<file path="config.mk">
export PLATFORM = asap7
export DESIGN_NAME = alu_request_arbiter
export DESIGN_NICKNAME = d
export VERILOG_FILES = /design/src/rtl/alu_request_arbiter_pkg.sv /design/src/rtl/alu_request_arbiter_rr_arbiter.sv /design/src/rtl/alu_request_arbiter.sv
export SDC_FILE = /design/constraint.sdc
export NUM_CORES = 1
export LEC_CHECK = 0
export BUFFER_PORTS_ARGS = -buffer_cell BUFx2_ASAP7_75t_R
export CELL_PAD_IN_SITES_DETAIL_PLACEMENT = 0
export CELL_PAD_IN_SITES_GLOBAL_PLACEMENT = 1
export CORE_MARGIN = 3
export CORE_UTILIZATION = 42
export CORNER = BC
export DETAILED_ROUTE_END_ITERATION = 8
export HOLD_SLACK_MARGIN = 6.0
export PLACE_DENSITY_LB_ADDON = 0.12
export SKIP_LAST_GASP = 1
export SYNTH_ARGS = -nofsm -noshare
export SYNTH_HDL_FRONTEND = slang
export SYNTH_SLANG_ARGS = --single-unit
</file>
<file path="constraint.sdc">
# times in ps, capacitances in fF
create_clock -name clk -period 1120 [get_ports clk]
set_clock_uncertainty 10 [all_clocks]
set_input_delay 224 -clock clk [delete_from_list [all_inputs] [get_ports clk]]
set_output_delay 224 -clock clk [all_outputs]
set_load 1 [all_outputs]
</file>
<file path="src/rtl/alu_request_arbiter_pkg.sv">
// Shared ALU types: one-hot operation flags plus the request/result bundles
// that travel through the arbiter's operand and result registers.
package alu_request_arbiter_pkg;

    localparam int DATA_W = 32;

    typedef struct packed {
        logic op_add;
        logic op_sub;
        logic op_and;
        logic op_or;
        logic op_xor;
        logic op_sll;
        logic op_srl;
        logic op_sra;
        logic op_slt;
        logic op_sltu;
        logic op_eq_b;
        logic op_ne_b;
        logic op_slt_b;
        logic op_sltu_b;
    } InstructionSetALU;

    typedef struct packed {
        InstructionSetALU  op;
        logic [DATA_W-1:0] in1;
        logic [DATA_W-1:0] in2;
        logic [DATA_W-1:0] in1_b;
        logic [DATA_W-1:0] in2_b;
    } AluRequest;

    typedef struct packed {
        logic [DATA_W-1:0] out;
        logic              out_b;
    } AluResult;

endpackage

</file>
<file path="src/rtl/alu_request_arbiter_rr_arbiter.sv">
// Combinational round-robin picker: first valid bit at or after rr_ptr,
// wrapping; grant is suppressed when enable is low but idx still reports it.
module alu_request_arbiter_rr_arbiter #(
    parameter  int NUM_REQ = 2,
    localparam int IDX_W   = $clog2(NUM_REQ)
) (
    input  logic [NUM_REQ-1:0] valid,
    input  logic [IDX_W-1:0]   rr_ptr,
    input  logic               enable,
    output logic [NUM_REQ-1:0] grant,
    output logic [IDX_W-1:0]   idx
);

    logic found;

    always_comb begin
        grant = '0;
        idx   = '0;
        found = 1'b0;
        for (int k = 0; k < NUM_REQ; k++) begin
            int pos;
            pos = int'(rr_ptr) + k;
            if (pos >= NUM_REQ) begin
                pos = pos - NUM_REQ;
            end
            if (!found && valid[pos]) begin
                found = 1'b1;
                idx   = IDX_W'(pos);
            end
        end
        if (found && enable) begin
            grant[idx] = 1'b1;
        end
    end

endmodule

</file>
<file path="src/rtl/alu_request_arbiter.sv">
// Shares one combinational ALU among NUM_REQ requesters: round-robin grant,
// operand register (S1) feeding the ALU, result register (S2) routed by tag.
module alu_request_arbiter
    import alu_request_arbiter_pkg::*;
#(
    parameter  int NUM_REQ = 2,
    localparam int IDX_W   = $clog2(NUM_REQ)
) (
    input  logic                           clk,
    input  logic                           reset,
    input  logic [NUM_REQ-1:0]             req_valid,
    output logic [NUM_REQ-1:0]             req_ready,
    input  InstructionSetALU [NUM_REQ-1:0] req_op,
    input  logic [NUM_REQ-1:0][31:0]       req_in1,
    input  logic [NUM_REQ-1:0][31:0]       req_in2,
    input  logic [NUM_REQ-1:0][31:0]       req_in1_b,
    input  logic [NUM_REQ-1:0][31:0]       req_in2_b,
    output logic [NUM_REQ-1:0]             rsp_valid,
    input  logic [NUM_REQ-1:0]             rsp_ready,
    output logic [31:0]                    rsp_out,
    output logic                           rsp_out_b,
    output InstructionSetALU               alu_op,
    output logic [31:0]                    alu_in1,
    output logic [31:0]                    alu_in2,
    output logic [31:0]                    alu_in1_b,
    output logic [31:0]                    alu_in2_b,
    input  logic [31:0]                    alu_out,
    input  logic                           alu_out_b
);

    AluRequest          req_bus [NUM_REQ];
    logic               s1_valid_reg;
    AluRequest          s1_req_reg;
    logic [IDX_W-1:0]   s1_tag_reg;
    logic               s2_valid_reg;
    AluResult           s2_res_reg;
    logic [IDX_W-1:0]   s2_tag_reg;
    logic [IDX_W-1:0]   rr_ptr_reg;
    logic [IDX_W-1:0]   rr_ptr_next;
    logic               s2_drain;
    logic               s1_adv;
    logic               can_accept;
    logic               accept;
    logic [NUM_REQ-1:0] grant;
    logic [IDX_W-1:0]   grant_idx;
    AluRequest          alu_req;

    generate
        for (genvar gi = 0; gi < NUM_REQ; gi++) begin : g_req
            assign req_bus[gi] = '{op: req_op[gi], in1: req_in1[gi], in2: req_in2[gi],
                                   in1_b: req_in1_b[gi], in2_b: req_in2_b[gi]};
            assign rsp_valid[gi] = s2_valid_reg && (s2_tag_reg == IDX_W'(gi));
        end
    endgenerate

    assign s2_drain   = s2_valid_reg & rsp_ready[s2_tag_reg];
    assign s1_adv     = s1_valid_reg & (~s2_valid_reg | s2_drain);
    assign can_accept = ~s1_valid_reg | s1_adv;

    // Reset also masks the grant so nothing looks accepted while it is held.
    alu_request_arbiter_rr_arbiter #(.NUM_REQ(NUM_REQ)) u_rr_arbiter (
        .valid  (req_valid),
        .rr_ptr (rr_ptr_reg),
        .enable (can_accept & ~reset),
        .grant  (grant),
        .idx    (grant_idx)
    );

    assign req_ready   = grant;
    assign accept      = |grant;
    assign rr_ptr_next = (grant_idx == IDX_W'(NUM_REQ - 1)) ? '0 : grant_idx + IDX_W'(1);

    assign alu_req   = s1_valid_reg ? s1_req_reg : '0;
    assign alu_op    = alu_req.op;
    assign alu_in1   = alu_req.in1;
    assign alu_in2   = alu_req.in2;
    assign alu_in1_b = alu_req.in1_b;
    assign alu_in2_b = alu_req.in2_b;

    assign rsp_out   = s2_res_reg.out;
    assign rsp_out_b = s2_res_reg.out_b;

    always_ff @(posedge clk or posedge reset) begin
        if (reset) begin
            s1_valid_reg <= 1'b0;
            s1_req_reg   <= '0;
            s1_tag_reg   <= '0;
            s2_valid_reg <= 1'b0;
            s2_res_reg   <= '0;
            s2_tag_reg   <= '0;
            rr_ptr_reg   <= '0;
        end else begin
            if (accept) begin
                s1_valid_reg <= 1'b1;
                s1_req_reg   <= req_bus[grant_idx];
                s1_tag_reg   <= grant_idx;
                rr_ptr_reg   <= rr_ptr_next;
            end else if (s1_adv) begin
                s1_valid_reg <= 1'b0;
            end
            // A drain and an advance in the same cycle simply reload S2.
            if (s1_adv) begin
                s2_valid_reg <= 1'b1;
                s2_res_reg   <= '{out: alu_out, out_b: alu_out_b};
                s2_tag_reg   <= s1_tag_reg;
            end else if (s2_drain) begin
                s2_valid_reg <= 1'b0;
            end
        end
    end

endmodule

</file>
==> metrics.txt, run 1 <==
outcome complete, no violations; 1st-iter DRT viols between 300 and 400; DP HPWL 4370 um; endpoints failing hold 0; Post-CTS Resized 0; top cells by area, synth DFFASRHQNx1 42%, OA21x2 11%, OAI21x1 11%; height of the die 25.6 um; Hold Crit Class reg -> reg; DRC Markers 0; worst slew pin tran 289 ps; fin crit share 71.3%; sequential share of the synthesized area 42.2%; share of layout cells above drive strength 1 41.9%; CP delay by family, top simple AND/OR/NAND/NOR gates; FF+latch count, synth between 150 and 200; Setup WS pre-CTS 359 ps; post-synth top area cell DFFASRHQNx1; TritonCTS clock tree done; Peak VDD IR approximately 0.0017 V; largest buffer count on any clock path 2; RSZ-0062 raised after global routing false; Mapped Area approximately 160 um2; Syn Area/Cell 0.142 um2; number of global-route vias before repair 12300; max incr delay on CP about 110 ps; die area 656 um2; Rel. slew slack 9.54%; GRT Total Usage roughly a tenth; area of the multi-input gates 81.0 um2; CTS H-tree lvls 4; Most used DFF post-synth DFFASRHQNx1; fin nets 2051; setup TNS 0 ps; Overflow after GRT 0; Slew Limit Fails 0; Max Cap Viol 0; Critical Path AT 564 ps; Critical Path RT 886 ps; Die X 25.6 um; Clock transition at path regs 16 ps; DR vias/cell 7.22; FMAX 1250 MHz; pwr/cell area between 6000 and 7000 nW/um2; row count 71; static leakage around 100 nW; max FFs per register 142; Via Count 13600; largest net degree at the start of global routing 144; CP cell instances BUFx2, NAND2x2, NAND2x2, OR3x1, INVx1, BUFx2; Pwr Total 1.35 mW; count of final setup violators 0; Crit. End Element output port; drt total wl roughly 5800 um; global-route wire length before repair 8000 um; Inserted Diodes 0; first drt pass iteration count 4; CP startpoint kind input port; Synth cell types 19; most frequent cell after synthesis DFFASRHQNx1; clock latency on the worst-skew pair 65 ps; WL per Instance between 3 and 4 um; WHS about 31 ps; Initial Util a little over two fifths; critical path class in -> out; Port Buf Inserts 501; Routed Antenna Nets 0; CTS buffer count 17; Final min period roughly 800 ps; register area 68.2 um2; clock sinks 180; # fillers 2116; # Post-CTS Setup Buffers 0; Synth-to-Final Area Change 27.8%; core area 375 um2; RePlAce Congestion around 0.56; Hold-fix buffers, CTS 0; CP max FO 67; CP bufs+invs 3; Gate Count Post-Synth 1137; Root Driver BUFx4; fraction of registers with async set/reset between 90% and 100%; Worst Slack Setup Final 322 ps; fin area ~210 um2; Placed Area approximately 200 um2; CP max-delay cell NAND2x2; most frequent cells after synthesis 180 x DFFASRHQNx1, 176 x OA21x2, 147 x NOR2x1; I/O pin count 502; top cell type's share of synthesized area 42.2%; Warnings, synthesis 1
[stage by stage]
step	utilization, %	std cells
2_1_floorplan	-	1316
3_3_place_gp	53.5	1850
3_5_place_dp	53.5	1850
4_1_cts	55.0	1882
5_1_grt	55.1	1883
6_report	55.1	1883
[power breakdown]
part / internal (mW) / switching [mW] / leakage [nW]
Clock: 0.108 / 0.0997 / 4.66
Combinational: 0.317 / 0.351 / 70.2
Sequential: 0.402 / 0.0741 / 22.2
[path summary, 6_finish.rpt]
path,start,endpoint,slack (ps),cells past startpoint
setup reg to reg,s1_valid_reg,s1_req_reg[90],509,6
hold reg to reg,s1_tag_reg,s1_tag_reg,31,1
hold / removal,s1_tag_reg,s1_tag_reg,31,1
setup / recovery,req_valid[0],req_ready[1],322,6
min in group asynchronous,reset,rr_ptr_reg,192,2
max in group asynchronous,reset,s1_req_reg[54],779,3
[final cells by class]
class / instances / area share, %
Multi-Input combinational cell: 798 / 39.2
Sequential cell: 180 / 33.0
Timing Repair Buffer: 513 / 18.4
Clock buffer: 20 / 1.94
Tie cell: 180 / 3.81
Clock inverter: 12 / 0.741
Inverter: 38 / 0.826
Tap cell: 142 / 2.00
[logic make-up after synthesis]
logic type / after synthesis / synth area share [%]
flops: 180 / 42.2
buf+inv: 158 / 7.68
other cells: 1 / 0.0271
simple gates: 189 / 10.3
compound gates: 609 / 39.8
[layout by cell type (no fill, tap or decap), drive strengths merged]
cell type and instances:
DFFASRHQN 180, NAND2 5, OA21 176, TIEHI 180, CKINVDC 2, AO21 142, NOR2 147, OAI21 146
BUF 533, OR3 35, INV 48, OA211 2, AND2 2, AOI21 143
[metal layers]
metal / vias to the layer above / wire length (um) / track usage (%)
M7: - / 0 / 0
M2: 7363 / 1850 / 19.8
M6: 0 / 0 / 0
M1: 4911 / - / -
M3: 988 / 2170 / 15.8
M5: 2 / 732 / 7.48
M4: 332 / 1040 / 8.07
Power figures use the tool's default switching activity.
==> run 2: changes to the inputs <==
--- a/config.mk
+++ b/config.mk
@@ -9,7 +9,7 @@
 export CELL_PAD_IN_SITES_DETAIL_PLACEMENT = 0
 export CELL_PAD_IN_SITES_GLOBAL_PLACEMENT = 1
 export CORE_MARGIN = 3
-export CORE_UTILIZATION = 42
+export CORE_UTILIZATION = 35
 export CORNER = BC
 export DETAILED_ROUTE_END_ITERATION = 8
 export HOLD_SLACK_MARGIN = 6.0
==> constraint.sdc (replaced) <==
# times in ps, capacitances in fF
create_clock -name clk -period 720 [get_ports clk]
set_clock_uncertainty 10 [all_clocks]
set_input_delay 144 -clock clk [delete_from_list [all_inputs] [get_ports clk]]
set_output_delay 144 -clock clk [all_outputs]
set_load 1 [all_outputs]
==> run 2 against run 1 <==
The flow now finishes with violations (slew limit). Non-clock buffer count up 3. Total power up 64%. Global-route usage down 0.95 points. Register-to-register slack worse by 210 ps. Sequential share of layout area down 0.48 points. Worst hold slack worse by 0.82 ps. Clock power up 110%. First-iteration DRC count down 20%. Clock-buffer cell count up 2. Critical path depth down 2. Cell count up 0.85%. Die area up 15%. Critical endpoint is now alu_in1[5]. Largest power group unchanged.
==> metrics.txt, run 2 (same netlist as run 1, synthesis figures left out) <==
global-route wire length before repair roughly 8500 um; Worst Reg-to-Reg Cells 6; # Post-CTS Setup Buffers 0; FMAX between 1500 and 2000 MHz; 1st-iter DRT viols 253; clock sinks 180; DP HPWL roughly 4500 um; worst flop-to-flop path startpoint s2_tag_reg; I/O pin count 502; Initial Util a little over a third; clock latency on the worst-skew pair 62 ps; setup TNS 0 ps; Hold-fix buffers, CTS 0; Via Count around 14000; worst slew pin tran 362 ps; drt total wl 5970 um; static leakage 101 nW; fin crit share 77.9%; Post-CTS Resized 0; Die X 27.5 um; TritonCTS clock tree done; Final min period roughly 560 ps; DR vias/cell roughly 7; Peak VDD IR 0.00380 V; number of global-route vias before repair approximately 13000; CTS H-tree lvls 4; DRC Markers 0; CP startpoint kind flop; WHS 30.1 ps; Hold Path Stages 1; core area 451 um2; die area 756 um2; count of final setup violators 0; Max Cap Viol 0; WL per Instance 3.14 um; commonest non-fill, non-tap cell in the layout BUFx2; largest buffer count on any clock path 2; share of layout cells above drive strength 1 41.9%; endpoints failing hold 0; first drt pass iteration count 4; Routed Antenna Nets 0; Slew Limit Fails 51; RePlAce Congestion 0.544; Inserted Diodes 0; CP max FO 103; Hold Crit Class reg -> reg; R2R setup slack 302 ps; r2r endpoint s1_req_reg[136]; Hold Path Origin s1_tag_reg; CTS buffer count 17; Critical Path AT between 400 and 500 ps; outcome finished with violations; row count 78; failing checks slew limit; Root Driver BUFx8; commonest cells after routing, fill and taps aside 500 x BUFx2, 180 x DFFASRHQNx1, 180 x TIEHIx1, 176 x OA21x2; Port Buf Inserts 501; max FFs per register 142; critical path class reg -> out; height of the die 27.5 um; GRT Total Usage 9.20%; RSZ-0062 raised after global routing false; Crit. End Element output port; largest net degree at the start of global routing 145; Synth-to-Final Area Change 29.7%; Rel. slew slack -13.2%; pwr/cell area around 11000 nW/um2; hold endpoint s1_tag_reg; Critical Path RT 566 ps; fin nets 2054; Overflow after GRT 0; Clock transition at path regs roughly 12 ps
-- run 2: final cells by class --
type | instances | area, um2
clock buffer | 22 | 6.36
clock inverter | 9 | 0.802
fill | 2464 | 242
inverter | 38 | 1.71
multi-input combinational | 798 | 81.0
sequential | 180 | 68.2
tap | 156 | 4.55
tie | 180 | 7.87
timing repair buffer | 516 | 39.0
-- run 2: through the flow --
| stage | utilization, % | area, um2 | setup WS, ps | cells | power [mW] |
|---|---|---|---|---|---|
| floorplan | - | 169 | 88.8 | 1316 | 1.50 |
| global placement | 44.6 | 201 | 202 | 1865 | 1.80 |
| detailed placement | 44.6 | 201 | 202 | 1865 | 1.80 |
| CTS | 46.2 | 209 | 202 | 1896 | 2.23 |
| global route | 46.4 | 210 | 188 | 1899 | 2.31 |
| finish | 46.4 | 210 | 159 | 1899 | 2.22 |
-- run 2: how the worst max path moves through the flow --
| stage | slack, ps | cells after the start | start | end |
|---|---|---|---|---|
| 3_3_place_gp | 202 | 7 | req_valid[0] | req_ready[1] |
| 6_report | 159 | 4 | s1_valid_reg | alu_in1[5] |
| 3_5_place_dp | 202 | 7 | req_valid[0] | req_ready[1] |
| 4_1_cts | 202 | 7 | req_valid[0] | req_ready[1] |
| 5_1_grt | 188 | 4 | s1_valid_reg | alu_in1[5] |
| 2_1_floorplan | 89 | 6 | reset | req_ready[0] |
-- run 2: per-layer routing --
metal | GRT usage (%) | vias up | wire, um
M3 | 14.7 | 924 | 2320
M2 | 18.0 | 7423 | 2010
M5 | 6.15 | 4 | 651
M4 | 7.35 | 317 | 992
M7 | 0 | - | 0
M6 | 0 | 2 | 0
M1 | - | 4916 | -
-- run 2: where the power goes --
group / switching [mW] / internal, mW
clock: 0.167 / 0.260
sequential: 0.107 / 0.626
combinational: 0.554 / 0.506
-- run 2: worst max-delay path, cell delays in order, from the launching register on --
cell         delay (ps)
DFFASRHQNx1          47
BUFx6f               32
BUFx6f               47
NOR2x1               34
BUFx2                24
==> run 3: changes to the inputs <==
--- a/config.mk
+++ b/config.mk
@@ -5,11 +5,12 @@
 export SDC_FILE = /design/constraint.sdc
 export NUM_CORES = 1
 export LEC_CHECK = 0
+export ABC_AREA = 1
 export BUFFER_PORTS_ARGS = -buffer_cell BUFx2_ASAP7_75t_R
 export CELL_PAD_IN_SITES_DETAIL_PLACEMENT = 0
 export CELL_PAD_IN_SITES_GLOBAL_PLACEMENT = 1
 export CORE_MARGIN = 3
-export CORE_UTILIZATION = 35
+export CORE_UTILIZATION = 41
 export CORNER = BC
 export DETAILED_ROUTE_END_ITERATION = 8
 export HOLD_SLACK_MARGIN = 6.0
==> constraint.sdc (replaced) <==
# times in ps, capacitances in fF
create_clock -name clk -period 530 [get_ports clk]
set_clock_uncertainty 10 [all_clocks]
set_input_delay 106 -clock clk [delete_from_list [all_inputs] [get_ports clk]]
set_output_delay 106 -clock clk [all_outputs]
set_load 1 [all_outputs]
==> run 3 against run 2 <==
The flow still finishes with violations (slew limit). Via count is 15% higher. Clock-buffer cell count is 5 lower. Worst setup slack worse by 37 ps. Flip-flop and latch count stayed put. Critical endpoint is now alu_in2_b[31]. Largest power group unchanged.
==> metrics.txt, run 3 <==
endpoints failing hold 0; DR vias/cell 6.63; FF+latch count, synth 180; I/O pin count 502; die area 806 um2; Final Non-Filler Cells 2359; Slew Limit Fails 18; commonest cells after routing, fill and taps aside 500 x BUFx2, 325 x INVx1, 287 x NOR2x1, 180 x DFFASRHQNx1, 180 x TIEHIx1; hold endpoint s1_tag_reg; fraction of registers with async set/reset 100%; CP max FO 35; Inserted Diodes 0; Most used DFF post-synth DFFASRHQNx1; Sw Ratio 41.5%; Die X 28.4 um; global-route track usage on M4 6.58%; fin area 255 um2; outcome finished with violations; max FFs per register 142; most frequent cell after synthesis INVx1; Port Buf Inserts roughly 500; Psw roughly 1.1 mW; sequential power share 32.8%; GRT Total Usage under 10%; # Post-CTS Setup Buffers 0; drt total wl 6520 um; largest buffer count on any clock path 2; row count 82; Clock Power Share 20.0%; Critical Path RT 414 ps; Pwr Total 2.73 mW; # fillers 2797; setup TNS 0 ps; Post-CTS Resized 0; first drt pass iteration count 4; pwr/cell area 10700 nW/um2; r2r endpoint s1_req_reg[13]; post-synth top area cell DFFASRHQNx1; Hold Crit Class reg -> reg; WL per Instance 2.76 um; number of global-route vias before repair 14900; Synth cell types 24; Clock transition at path regs approximately 11 ps; RePlAce Congestion between 0.5 and 0.6; fin crit share between 70% and 80%; Syn Area/Cell between 0.1 and 0.15 um2; worst slew pin tran 332 ps; area of the multi-input gates between 100 and 150 um2; Max Cap Viol 0; Synth-to-Final Area Change 24.0%; Gate Count Post-Synth 1586; height of the die 28.4 um; Placed Area 248 um2; Worst Slack Setup Final 122 ps; DP HPWL 5050 um; TritonCTS clock tree done; R2R setup slack 166 ps; FMAX 2450 MHz; CTS H-tree lvls 4; worst flop-to-flop path startpoint s1_valid_reg; logic gate share of total power a little under half; commonest non-fill, non-tap cell in the layout BUFx2; top cells by area, synth DFFASRHQNx1 33%, NOR2x1 12%, NAND3x1 11%; top cell type's share of synthesized area 33.2%; Util after Layout 51.5%; Hold Path Origin s1_tag_reg; Overflow after GRT 0; Mapped Area slightly above 200 um2; Initial Util 41.5%; global-route wire length before repair 9340 um; 1st-iter DRT viols 208; fin nets 2506; static leakage about 120 nW; M3 Routed Length between 2000 and 3000 um; Warnings, synthesis 1; M2 WL between 2000 and 2500 um; critical path class reg -> out; count of final setup violators 0; M4 WL post-DR around 960 um; M3 usage between 10% and 20%; WHS about 30 ps; Most Crowded Layer GR M2; Peak VDD IR 0.00347 V; most frequent cells after synthesis 326 x INVx1, 288 x NOR2x1, 180 x DFFASRHQNx1; largest net degree at the start of global routing 116; failing checks slew limit; core area 495 um2; M2 GRT Util 18.3%; Rel. slew slack -3.68%; sequential share of the synthesized area 33.2%; Crit. End Element output port; share of layout cells above drive strength 1 a little over a quarter; Int Pwr 1.60 mW; Worst Reg-to-Reg Cells 5; Hold-fix buffers, CTS 0; clock sinks 180; RSZ-0062 raised after global routing false; clock latency on the worst-skew pair 62 ps; Final min period just over 400 ps; Setup WS pre-CTS 163 ps; Root Driver BUFx8; CTS buffer count 17; placed cells approximately 2300; DRC Markers 0; register area a little under 70 um2; Routed Antenna Nets 0; Critical Path AT 292 ps; CP startpoint kind flop; Via Count 15600; Hold Path Stages 1
run 3: cell type report:
class	count	share of cell area (%)
Multi-Input combinational cell	942	44.0
Timing Repair Buffer	534	16.0
Clock buffer	17	2.08
Tap cell	164	1.88
Tie cell	180	3.09
Sequential cell	180	26.8
Inverter	328	5.67
Clock inverter	14	0.583
run 3: worst max-delay path, cell delays in order (launching register included):
cell and delay, ps:
DFFASRHQNx1 106, BUFx6f 36, NOR2x1 26, BUFx2 21
run 3: layer usage:
metal | part of all wire, % | vias to the layer above
M7 | 0.092 | -
M6 | 0 | 10
M5 | 13 | 14
M4 | 15 | 364
M3 | 40 | 947
M2 | 32 | 8344
M1 | - | 5961
run 3: cell families (layout without fill, tap and decap cells):
group / Yosys count / after routing / share of synthesized area [%]
other: 1 / 180 / 0.0213
AOI/OAI and AO/OA: 323 / 323 / 17.8
DFF: 180 / 180 / 33.2
and+or+nand+nor: 619 / 619 / 36.6
buffers and inverters: 463 / 893 / 12.3
run 3: how the worst max path moves through the flow:
stage | start | end | slack (ps) | cells after the start
after floorplan | reset | s1_req_reg[127] | 100 | 7
after global placement | req_valid[1] | s1_req_reg[67] | 166 | 6
after detailed placement | req_valid[0] | s1_req_reg[104] | 163 | 8
after CTS | s1_valid_reg | req_ready[1] | 129 | 5
after global routing | s1_valid_reg | alu_in2_b[31] | 111 | 3
final | s1_valid_reg | alu_in2_b[31] | 122 | 3
run 3: power by group through the flow:
stage               Combinational [mW]  Clock (mW)  Sequential [mW]
floorplan                        0.946           0            0.892
global placement                  1.30           0            0.906
detailed placement                1.30           0            0.909
CTS                               1.30       0.557            0.899
global route                      1.37       0.574            0.909
finish                            1.29       0.546            0.897
